### config.mk
export PLATFORM = asap7
export DESIGN_NAME = if_fetch_unit
export DESIGN_NICKNAME = d
export VERILOG_FILES = /design/src/rtl/if_fetch_unit.sv
export SDC_FILE = /design/constraint.sdc
export NUM_CORES = 1
export LEC_CHECK = 0
export BUFFER_PORTS_ARGS = -buffer_cell BUFx2_ASAP7_75t_R
export CAP_MARGIN = 20
export CORE_AREA = 2 2 16.8 17
export CORNER = WC
export CTS_CLUSTER_DIAMETER = 40
export DETAILED_ROUTE_END_ITERATION = 8
export DIE_AREA = 0 0 18.8 19
export PLACE_DENSITY = 0.84
export SKIP_LAST_GASP = 1
export SYNTH_ARGS = -nofsm -noshare
export SYNTH_HDL_FRONTEND = slang
export SYNTH_SLANG_ARGS = --single-unit
### constraint.sdc
# times in ps, capacitances in fF
create_clock -name clk -period 890 [get_ports clk]
set_input_delay 89 -clock clk [delete_from_list [all_inputs] [get_ports clk]]
set_output_delay 89 -clock clk [all_outputs]
set_load 2 [all_outputs]
### src/rtl/if_fetch_unit.sv
// Instruction fetch unit: one-word output slot, one-word skid buffer, branch redirect with stale-response drop.
// Optional build macro IF_PERF_CNT_EN adds the saturating stall_cnt output.
module if_fetch_unit (
    input  logic        clk,
    input  logic        rst,
    input  logic        freeze,
    input  logic        Branch_taken,
    input  logic [31:0] BranchAddr,
    output logic        mem_req,
    output logic [31:0] mem_addr,
    input  logic        mem_ack,
    input  logic [31:0] mem_rdata,
    output logic        valid,
    output logic [31:0] instruction,
    output logic [31:0] PC
`ifdef IF_PERF_CNT_EN
    ,
    output logic [31:0] stall_cnt
`endif
);

    typedef enum logic [1:0] {FETCH, WAIT, SKID, DROP} state_t;

    state_t      state;
    logic [31:0] pc;
    logic [31:0] req_addr;
    logic [31:0] skid_data;
    logic [31:0] pc_next;
    logic        slot_free;
    logic        ack;

    assign pc_next   = pc + 32'd4;
    assign slot_free = !valid || !freeze;
    assign ack       = mem_ack && mem_req;

    // NOTE: every output of a combinational block gets a default first, so no path can infer a latch.
    always_comb begin
        mem_req  = 1'b0;
        mem_addr = (state == DROP) ? req_addr : pc;
        case (state)
            FETCH: mem_req = slot_free && !Branch_taken;
            WAIT:  mem_req = 1'b1;
            SKID:  mem_req = 1'b0;
            DROP:  mem_req = 1'b1;
            default: mem_req = 1'b0;
        endcase
        // The request must be low while reset is held, even though state already reads FETCH.
        if (!rst) mem_req = 1'b0;
    end

    // NOTE: state uses non-blocking assignments; a later load of valid overrides the earlier consume clear.
    always_ff @(posedge clk or negedge rst) begin
        if (!rst) begin
            state       <= FETCH;
            pc          <= 32'd0;
            req_addr    <= 32'd0;
            skid_data   <= 32'd0;
            valid       <= 1'b0;
            instruction <= 32'd0;
            PC          <= 32'd0;
        end else if (Branch_taken) begin
            pc    <= BranchAddr;
            valid <= 1'b0;
            case (state)
                WAIT: begin
                    if (ack) begin
                        state <= FETCH;
                    end else begin
                        state    <= DROP;
                        req_addr <= pc;
                    end
                end
                DROP:    state <= DROP;
                default: state <= FETCH;
            endcase
        end else begin
            if (valid && !freeze) valid <= 1'b0;
            case (state)
                FETCH: begin
                    if (ack) begin
                        valid       <= 1'b1;
                        instruction <= mem_rdata;
                        PC          <= pc_next;
                        pc          <= pc_next;
                    end else begin
                        state <= WAIT;
                    end
                end
                WAIT: begin
                    if (ack) begin
                        pc <= pc_next;
                        if (slot_free) begin
                            valid       <= 1'b1;
                            instruction <= mem_rdata;
                            PC          <= pc_next;
                            state       <= FETCH;
                        end else begin
                            skid_data <= mem_rdata;
                            state     <= SKID;
                        end
                    end
                end
                SKID: begin
                    // pc already points past the skid word, so it is that word's PC output.
                    if (slot_free) begin
                        valid       <= 1'b1;
                        instruction <= skid_data;
                        PC          <= pc;
                        state       <= FETCH;
                    end
                end
                DROP: begin
                    if (ack) state <= FETCH;
                end
                default: state <= FETCH;
            endcase
        end
    end

`ifdef IF_PERF_CNT_EN
    always_ff @(posedge clk or negedge rst) begin
        if (!rst) begin
            stall_cnt <= 32'd0;
        end else if (mem_req && !mem_ack && (stall_cnt != 32'hFFFF_FFFF)) begin
            stall_cnt <= stall_cnt + 32'd1;
        end
    end
`endif

endmodule

==> impl_metrics.csv, run 1 <==
group,metric,value,unit
timing,hold_ws,5.12,ps
timing,tns,0,ps
timing,finalHoldViolations,0,
synth,syn_area_per_cell,0.144,sq um
clock_tree,path_clk_slew,25,ps
detailed_routing,routedWlPerCell,2.15,um
worst_setup_path,worstPathRequired,801,ps
synth,yosys_warnings,1,
floorplanning,ios,167,
placed_design,gp_congestion,0.583,
finish,fin_cells,1347,
power,p_per_area,5080,nW/um^2
timing,max_freq,1320,MHz
clock_tree,cts_setup_buffers,0,
global_route,grt_pass1_vias,8390,
synth,syn_inst,891,
finish,fin_nets,1295,
finish,syn2layout_area_growth,21.3,%
clock_tree,cts_made_buffers,17,
detailed_routing,vias,9465,
timing,clock_skew,9.17,ps
timing,finalMaxSlewViolations,0,
finish,diodes,0,
min_path,min_path_type,"primary input to register",
placed_design,dp_hpwl,2070,um
floorplanning,die_w,18.8,um
synth,ys_types,28,
status,outcome,"finished clean",
synth,syn-cell-area,128,sq um
global_route,grt_pass1_wl,4520,um
finish,drive_gt1_share,35.5,%
global_route,grt_max_degree,65,
floorplanning,rows,54,
detailed_routing,wl,2900,um
timing,fin_crit,757,ps
worst_setup_path,cp-end-kind,"output pin",
worst_setup_path,crit_buf_inv,2,
detailed_routing,drcViolationCount,0,
detailed_routing,drt-initial-drc-count,221,
timing,finalCritPeriodShare,85.0,%
global_route,grtUsageTotal,9.62,%
timing,finalSetupViolCount,0,
worst_setup_path,cp_slowest_stage_delay,158,ps
placed_design,dp_cells,1272,
detailed_routing,wl_m3,1380,um
synth,yosysSeqAreaShare,48.3,%
power,p_leak,1.44,uW
clock_tree,cts_sinks,163,
floorplanning,core,215,sq um
timing,rsz0062_at_grt,"false",
flow_run,cap_violations,0,
clock_tree,clk_latency,125,ps
synth,ys.flop_type,"DFFASRHQNx1",
detailed_routing,vias_per_cell,7.03,
detailed_routing,ant_nets,0,
worst_setup_path,cp_top_family,"simple AND/OR/NAND/NOR gates",
detailed_routing,wl_m4,424,um
floorplanning,die_height,19,um
clock_tree,htree_levels,4,
synth,async_flop_share,100,%
worst_setup_path,crit_chain,"NOR2x1 -> BUFx3 -> NAND2x1 -> OA21x2 -> BUFx2",
timing,slew_headroom,12.5,%
clock_tree,cts_tree,"done",
worst_setup_path,start_kind,"register",
power,ir_drop,0.00182,V
floorplanning,initial_core_util,59.5,%
synth,ys_seq_elements,163,
detailed_routing,first_pass_iters,4,
clock_tree,cts_root_buf,"BUFx4",
worst_setup_path,cp_slowest_cell,"DFFASRHQNx1",
worst_setup_path,path_class,"register to output pin",
worst_setup_path,path_max_fanout,29,
finish,layout_commonest_cell,"BUFx2",
timing,worstMarginPinSlew,280,ps
placed_design,io_buffers,166,
global_route,overflow,0,
clock_tree,clock_path_buffers,2,
floorplanning,die_area,357,sq um
finish,final_cell_mix,"214 x BUFx2, 163 x DFFASRHQNx1, 163 x TIEHIx1, 99 x AO21x1, 95 x INVx1",
detailed_routing,wl_m2,1010,um
worst_setup_path,arrival,668,ps
-- cell type report --
class / count / area [sq um]
fillers: 1083 / 59.7
tie cells: 163 / 7.13
clock inverters: 11 / 1.33
repair buffers: 222 / 16.6
clock buffers: 21 / 4.10
well taps: 108 / 3.15
flip-flops and latches: 163 / 61.8
multi-input cells: 564 / 57.0
inverters: 95 / 4.16
-- through the flow --
step	cell area (sq um)	worst slack, ps	total power (uW)	util (%)
after CTS	155	146	792	72.1
after detailed placement	147	204	642	68.2
after global routing	155	112	818	72.2
final	155	133	789	72.2
after floorplan	135	288	553	-
after global placement	147	211	637	68.2
-- Yosys cell counts (all sizes together) (5+ instances only) --
cell | instances | area [sq um]
DFFASRHQN | 163 | 61.8
OR5 | 5 | 0.583
AOI21 | 64 | 7.46
XOR2 | 17 | 2.73
OAI21 | 12 | 1.40
OA211 | 40 | 4.67
OR4 | 15 | 1.53
AND3 | 14 | 1.22
AO221 | 7 | 1.02
XNOR2 | 9 | 1.44
OR3 | 27 | 2.36
AO32 | 10 | 1.17
BUF | 68 | 4.97
OR2 | 11 | 0.962
NAND2 | 77 | 6.74
OA21 | 49 | 5.00
INV | 95 | 4.16
AO21 | 100 | 8.75
NOR2 | 41 | 3.59
AND2 | 57 | 4.99
-- what timing repair did --
action                                 in CTS  in global routing
hold buffers                               41                  2
gates resized for setup                     0                  0
endpoints found under the hold margin      73                  2
-- flip-flops by register name, indices dropped and copies added, names as in the netlist --
name / count
PC: 32
instruction: 32
pc: 32
req_addr: 32
skid_data: 32
state: 2
valid: 1
-- final timing paths --
kind,startpoint,endpoint,slack [ps],cells after the start
setup / recovery,state[0],mem_addr[10],133,5
hold / removal,BranchAddr[16],pc[16],5,2
min in group asynchronous,rst,req_addr[22],8,3
max in group asynchronous,rst,req_addr[26],729,4
setup reg to reg,pc[2],pc[20],188,6
hold reg to reg,req_addr[31],req_addr[31],83,1
-- worst register-to-register path, stage delays in order, from the launching register on --
cell         delay (ps)
DFFASRHQNx1         128
OR4x1                94
OR4x1               130
OR5x1               149
OR5x1                89
XOR2x2               54
AO21x1               27
-- power breakdown --
group	total (uW)	internal [uW]	switching, uW
logic	331	159	171
registers	309	260	48.4
clock network	149	80.4	68.5
-- cells by family (layout without fill, tap and decap cells) --
kind of cell	after synthesis	count (layout)	share of synthesized area, %
AND/OR/NAND/NOR	250	250	17.5
flip-flops	163	163	48.3
AO/OA/AOI/OAI	288	288	23.8
other	1	163	0.0342
buffers and inverters	163	349	7.13
XOR/XNOR	26	26	3.26
-- layer usage --
layer / up-vias / part of all wire, % / GRT usage, %
M7: - / 0 / 0
M3: 774 / 48 / 18.3
M2: 5103 / 35 / 23.2
M4: 98 / 15 / 3.89
M1: 3490 / - / -
M5: 0 / 2.8 / 2.01
M6: 0 / 0 / 0
Power figures use the tool's default switching activity.
==> run 2: changes to the inputs <==
==> constraint.sdc (replaced) <==
# times in ps, capacitances in fF
create_clock -name clk -period 890 [get_ports clk]
set_input_delay 89 -clock clk [delete_from_list [all_inputs] [get_ports clk]]
set_output_delay 89 -clock clk [all_outputs]
set_load 1 [all_outputs]
==> impl_metrics.csv, run 2 (same netlist as run 1, synthesis figures left out) <==
group,metric,value,unit
clock_tree,cts_made_buffers,17,
clock_tree,clk_latency,127,ps
finish,layout_commonest_cell,"BUFx2",
power,pwr-share-clk,19.5,%
detailed_routing,wl,2890,um
floorplanning,rows,54,
global_route,grt_pass1_vias,8592,
power,ir_drop,0.00179,V
detailed_routing,first_pass_iters,4,
global_route,grt_max_degree,65,
detailed_routing,wl_m2,1010,um
placed_design,io_buffers,166,
detailed_routing,wl_m4,438,um
timing,finalHoldViolations,0,
placed_design,gp_congestion,0.583,
detailed_routing,drcViolationCount,0,
status,outcome,"finished clean",
worst_setup_path,arrival,652,ps
worst_setup_path,crit_cells,5,
timing,fin_crit,741,ps
worst_setup_path,path_class,"register to output pin",
floorplanning,core,215,sq um
detailed_routing,vias,9608,
timing,finalCritPeriodShare,83.2,%
detailed_routing,ant_nets,0,
power,p_per_area,4940,nW/um^2
detailed_routing,vias_per_cell,7.14,
power,p_sw,267,uW
worst_setup_path,cp-end-kind,"output pin",
timing,worst_slack,149,ps
clock_tree,cts_sinks,163,
power,p_leak,1.45,uW
finish,fillerInstances,1114,
timing,rsz0062_at_grt,"false",
timing,slew_headroom,15.8,%
finish,final_cell_mix,"212 x BUFx2, 163 x DFFASRHQNx1, 163 x TIEHIx1, 99 x AO21x1, 95 x INVx1",
floorplanning,initial_core_util,59.5,%
worst_setup_path,crit_chain,"NOR2x1 -> BUFx3 -> NAND2x1 -> OA21x2 -> BUFx2",
clock_tree,cts_tree,"done",
timing,tns,0,ps
timing,finalMaxSlewViolations,0,
worst_setup_path,cp_slowest_stage_delay,156,ps
worst_setup_path,rr_endpoint,"pc[20]",
global_route,grt_pass1_wl,4550,um
finish,fin_nets,1294,
finish,syn2layout_area_growth,21.5,%
placed_design,pre_cts_slack,205,ps
timing,finalSetupViolCount,0,
power,internal_power,500,uW
floorplanning,die_w,18.8,um
worst_setup_path,rrSetupSlack,189,ps
clock_tree,cts_setup_buffers,0,
clock_tree,hold_buffers,40,
worst_setup_path,worstPathRequired,801,ps
placed_design,dp_hpwl,2050,um
timing,hold_ws,7.20,ps
min_path,min_path_type,"primary input to register",
clock_tree,htree_levels,4,
floorplanning,ios,167,
detailed_routing,drt-initial-drc-count,246,
timing,clock_skew,9.96,ps
floorplanning,die_height,19,um
global_route,grtUsageTotal,9.71,%
worst_setup_path,cp_top_family,"simple AND/OR/NAND/NOR gates",
min_path,min_path_cells,2,
worst_setup_path,path_max_fanout,29,
timing,max_freq,1350,MHz
floorplanning,die_area,357,sq um
min_path,hold_path.startpoint,"BranchAddr[12]",
finish,drive_gt1_share,35.5,%
power,p_seq_share,40.2,%
worst_setup_path,timing.rr.start,"pc[2]",
clock_tree,cts_root_buf,"BUFx4",
clock_tree,path_clk_slew,24,ps
flow_run,cap_violations,0,
worst_setup_path,start_kind,"register",
finish,diodes,0,
detailed_routing,wl_m3,1340,um
worst_setup_path,cp_slowest_cell,"DFFASRHQNx1",
min_path,hold_path_end,"pc[12]",
worst_setup_path,crit_buf_inv,2,
global_route,overflow,0,
detailed_routing,routedWlPerCell,2.14,um
power,power_frac_comb,40.3,%
worst_setup_path,rr_worst_depth,6,
clock_tree,clock_path_buffers,2,
finish,multiInputGateArea,57.0,sq um
finish,seq_area,61.8,sq um
power,switching_share,34.7,%
timing,worstMarginPinSlew,269,ps
## run 2: cell type report
type	instances	area share [%]
Inverter	95	2.67
Multi-Input combinational cell	564	36.7
Clock inverter	11	0.976
Clock buffer	21	2.65
Tie cell	163	4.59
Timing Repair Buffer	221	10.7
Sequential cell	163	39.8
Tap cell	108	2.03
## run 2: per-layer routing
layer | up-vias | GRT usage, %
M3 | 831 | 18.2
M1 | 3488 | -
M6 | 0 | 0
M2 | 5184 | 23.7
M4 | 103 | 3.68
M5 | 2 | 2.33
M7 | - | 0
## run 2: worst max path at each step
stage	slack [ps]	startpoint	to
after floorplan	288	pc[2]	PC[19]
after global placement	211	pc[2]	pc[20]
after detailed placement	205	pc[2]	pc[20]
after CTS	150	state[0]	mem_addr[7]
after global routing	122	state[0]	mem_addr[7]
final	149	state[0]	mem_addr[7]
## run 2: worst reg2reg max path, stage delays in order, from the launching register on
cell and delay, ps:
DFFASRHQNx1 129, OR4x1 93, OR4x1 128, OR5x1 147
OR5x1 91, XOR2x2 54, AO21x1 27
## run 2: stage by stage
step,util [%],instance area (sq um),cells,power (uW)
after floorplan,-,135,1053,533
after global placement,68.2,147,1272,616
after detailed placement,68.2,147,1272,621
after CTS,72.2,155,1344,773
after global routing,72.3,155,1346,798
final,72.3,155,1346,768
## run 2: power by group through the flow
stage / sequential (uW) / combinational [uW] / clock, uW
after global routing: 313 / 329 / 157
final: 309 / 310 / 150
after detailed placement: 312 / 309 / 0
after CTS: 309 / 313 / 151
after floorplan: 302 / 231 / 0
after global placement: 310 / 306 / 0
==> run 3: changes to the inputs <==
ABC_AREA = 1   (was default)
CORE_AREA = 2 2 17.5 17.7   (was 2 2 16.8 17)
DIE_AREA = 0 0 19.5 19.7   (was 0 0 18.8 19)
PLACE_DENSITY = 0.81   (was 0.84)
clock period = 770 ps   (was 890 ps; I/O delays follow)
==> impl_metrics.csv, run 3 <==
group,metric,value,unit
status,outcome,"finished clean",
worst_setup_path,crit_chain,"BUFx2 -> NOR2x1 -> BUFx5 -> NAND2x1 -> OA21x2 -> BUFx2",
finish,diodes,0,
timing,tns,0,ps
min_path,min_path_type,"primary input to register",
clock_tree,cts_root_buf,"BUFx4",
floorplanning,rows,57,
synth,ys.flop_type,"DFFASRHQNx1",
detailed_routing,drcViolationCount,0,
synth,yosysSeqAreaShare,45.3,%
global_route,grt_pass1_vias,8931,
worst_setup_path,worstPathRequired,693,ps
min_path,min_path_cells,4,
detailed_routing,vias_per_cell,6.64,
floorplanning,ios,167,
timing,clock_skew,8.91,ps
power,p_per_area,5430,nW/um^2
min_path,hold_path.startpoint,"BranchAddr[26]",
worst_setup_path,rr_endpoint,"pc[22]",
finish,fillerInstances,1242,
floorplanning,die_height,19.7,um
global_route,grtUsageTotal,9.13,%
clock_tree,clk_latency,125,ps
placed_design,io_buffers,166,
floorplanning,core,238,sq um
clock_tree,cts_sinks,163,
clock_tree,cts_made_buffers,17,
worst_setup_path,cp_slowest_stage_delay,118,ps
timing,finalCritPeriodShare,87.1,%
detailed_routing,ant_nets,0,
worst_setup_path,arrival,594,ps
finish,finalInstanceArea,165,sq um
worst_setup_path,crit_buf_inv,3,
synth,synth_top_area_cell,"DFFASRHQNx1",
timing,finalSetupViolCount,0,
finish,syn2layout_area_growth,21.3,%
worst_setup_path,cp_top_family,"buffers and inverters",
global_route,grt_pass1_wl,4660,um
worst_setup_path,rr_worst_depth,7,
power,ir_drop,0.00232,V
synth,synth_most_common_cell,"DFFASRHQNx1",
synth,async_flop_share,100,%
worst_setup_path,cp-end-kind,"output pin",
clock_tree,clock_path_buffers,2,
detailed_routing,drt-initial-drc-count,241,
worst_setup_path,cpMostUsedCell,"BUFx2",
worst_setup_path,path_class,"register to output pin",
synth,syn_area_per_cell,0.135,sq um
synth,ys_types,27,
synth,synth_top_area_share,45.3,%
finish,drive_gt1_share,27.7,%
finish,final_cell_mix,"218 x BUFx2, 163 x DFFASRHQNx1, 163 x TIEHIx1, 157 x AO21x1, 150 x NOR2x1",
detailed_routing,routedWlPerCell,1.96,um
finish,fin_util,69.6,%
power,power,898,uW
power,p_leak,1.57,uW
synth,syn_inst,1010,
synth,ys_seq_elements,163,
placed_design,pre_cts_slack,108,ps
detailed_routing,first_pass_iters,4,
worst_setup_path,timing.rr.start,"state[1]",
floorplanning,die_w,19.5,um
worst_setup_path,crit_cells,6,
min_path,hold_path_end,"pc[26]",
synth,synth.area.top_cells,"DFFASRHQNx1 45%, AO21x1 10%, NOR2x1 9.6%",
detailed_routing,wl,2920,um
timing,max_freq,1490,MHz
timing,finalHoldViolations,0,
finish,layout_commonest_cell,"BUFx2",
clock_tree,htree_levels,4,
worst_setup_path,rrSetupSlack,135,ps
worst_setup_path,cp_slowest_cell,"DFFASRHQNx1",
synth,synthTopCellsByCount,"163 x DFFASRHQNx1, 157 x AO21x1, 150 x NOR2x1",
floorplanning,die_area,384,sq um
synth,syn-cell-area,136,sq um
timing,fin_crit,671,ps
global_route,overflow,0,
timing,finalMaxSlewViolations,0,
global_route,grt_max_degree,71,
floorplanning,initial_core_util,57.4,%
flow_run,cap_violations,0,
detailed_routing,vias,9892,
timing,worstMarginPinSlew,256,ps
timing,slew_headroom,20.2,%
placed_design,dpl-instance-area,156,sq um
synth,yosys_warnings,1,
clock_tree,cts_tree,"done",
worst_setup_path,path_max_fanout,64,
placed_design,dp_hpwl,2160,um
worst_setup_path,start_kind,"register",
finish,fin_nets,1433,
timing,rsz0062_at_grt,"false",
clock_tree,path_clk_slew,24,ps
timing,worst_slack,99.0,ps
placed_design,gp_congestion,0.620,
run 3: cell count changes after synthesis, moves of 13 or more:
cell	previous run	this run
AND2x2	57	31
AO21x1	100	157
AOI21x1	64	18
AOI22x1	1	17
BUFx2	67	54
INVx1	95	122
NAND2x1	77	113
NOR2x1	41	150
OA211x2	40	0
OAI21x1	12	54
OR3x1	27	2
OR4x1	15	1
run 3: logic make-up (layout without fill, tap and decap cells):
logic type	after synthesis	count (layout)	synth area share [%]
xor+xnor	18	18	2.12
simple gates	337	337	22.5
buf+inv	185	389	7.42
other cells	1	163	0.0321
flops	163	163	45.3
compound gates	306	306	22.6
run 3: layout make-up:
type / count / area, sq um / area share (%)
Sequential cell: 163 / 61.8 / 37.4
Clock inverter: 8 / 0.977 / 0.591
Tie cell: 163 / 7.13 / 4.31
Timing Repair Buffer: 233 / 17.7 / 10.7
Clock buffer: 23 / 4.51 / 2.72
Tap cell: 114 / 3.32 / 2.01
Multi-Input combinational cell: 661 / 64.4 / 38.9
Inverter: 125 / 5.55 / 3.36
run 3: tightest hold or removal path, stage by stage:
cell,delay (ps)
BUFx2,23
BUFx2,27
AOI22x1,14
OAI21x1,11
run 3: how the worst max path moves through the flow:
stage,from,to,slack (ps)
final,state[0],mem_addr[24],99
after global routing,state[0],mem_addr[27],80
after CTS,state[0],mem_addr[25],106
after detailed placement,Branch_taken,pc[27],108
after global placement,Branch_taken,pc[30],119
after floorplan,pc[2],PC[19],282
run 3: layer usage:
layer | global-route usage (%) | vias up | wire, um
M1 | - | 3766 | -
M2 | 22.2 | 5368 | 1120
M3 | 17.5 | 670 | 1350
M4 | 3.10 | 88 | 360
M5 | 2.01 | 0 | 84
M6 | 0 | 0 | 0
M7 | 0 | - | 0
run 3: what timing repair did:
action / 4_1_cts / 5_1_grt
hold buffers: 49 / 2
endpoints found under the hold margin: 102 / 2
setup buffers: 0 / 0
run 3: per-stage QoR:
step / instances / hold slack, ps
after floorplan: 1172 / 48.8
after global placement: 1408 / 88.7
after detailed placement: 1408 / 90.5
after CTS: 1488 / 1.52
after global routing: 1490 / 1.03
final: 1490 / 5.12
run 3: where the power goes:
group | leakage (uW) | switching (uW) | internal, uW
Clock | 0.105 | 75.9 | 99.2
Combinational | 1.07 | 197 | 192
Sequential | 0.391 | 52.5 | 280
Total | 1.57 | 325 | 571
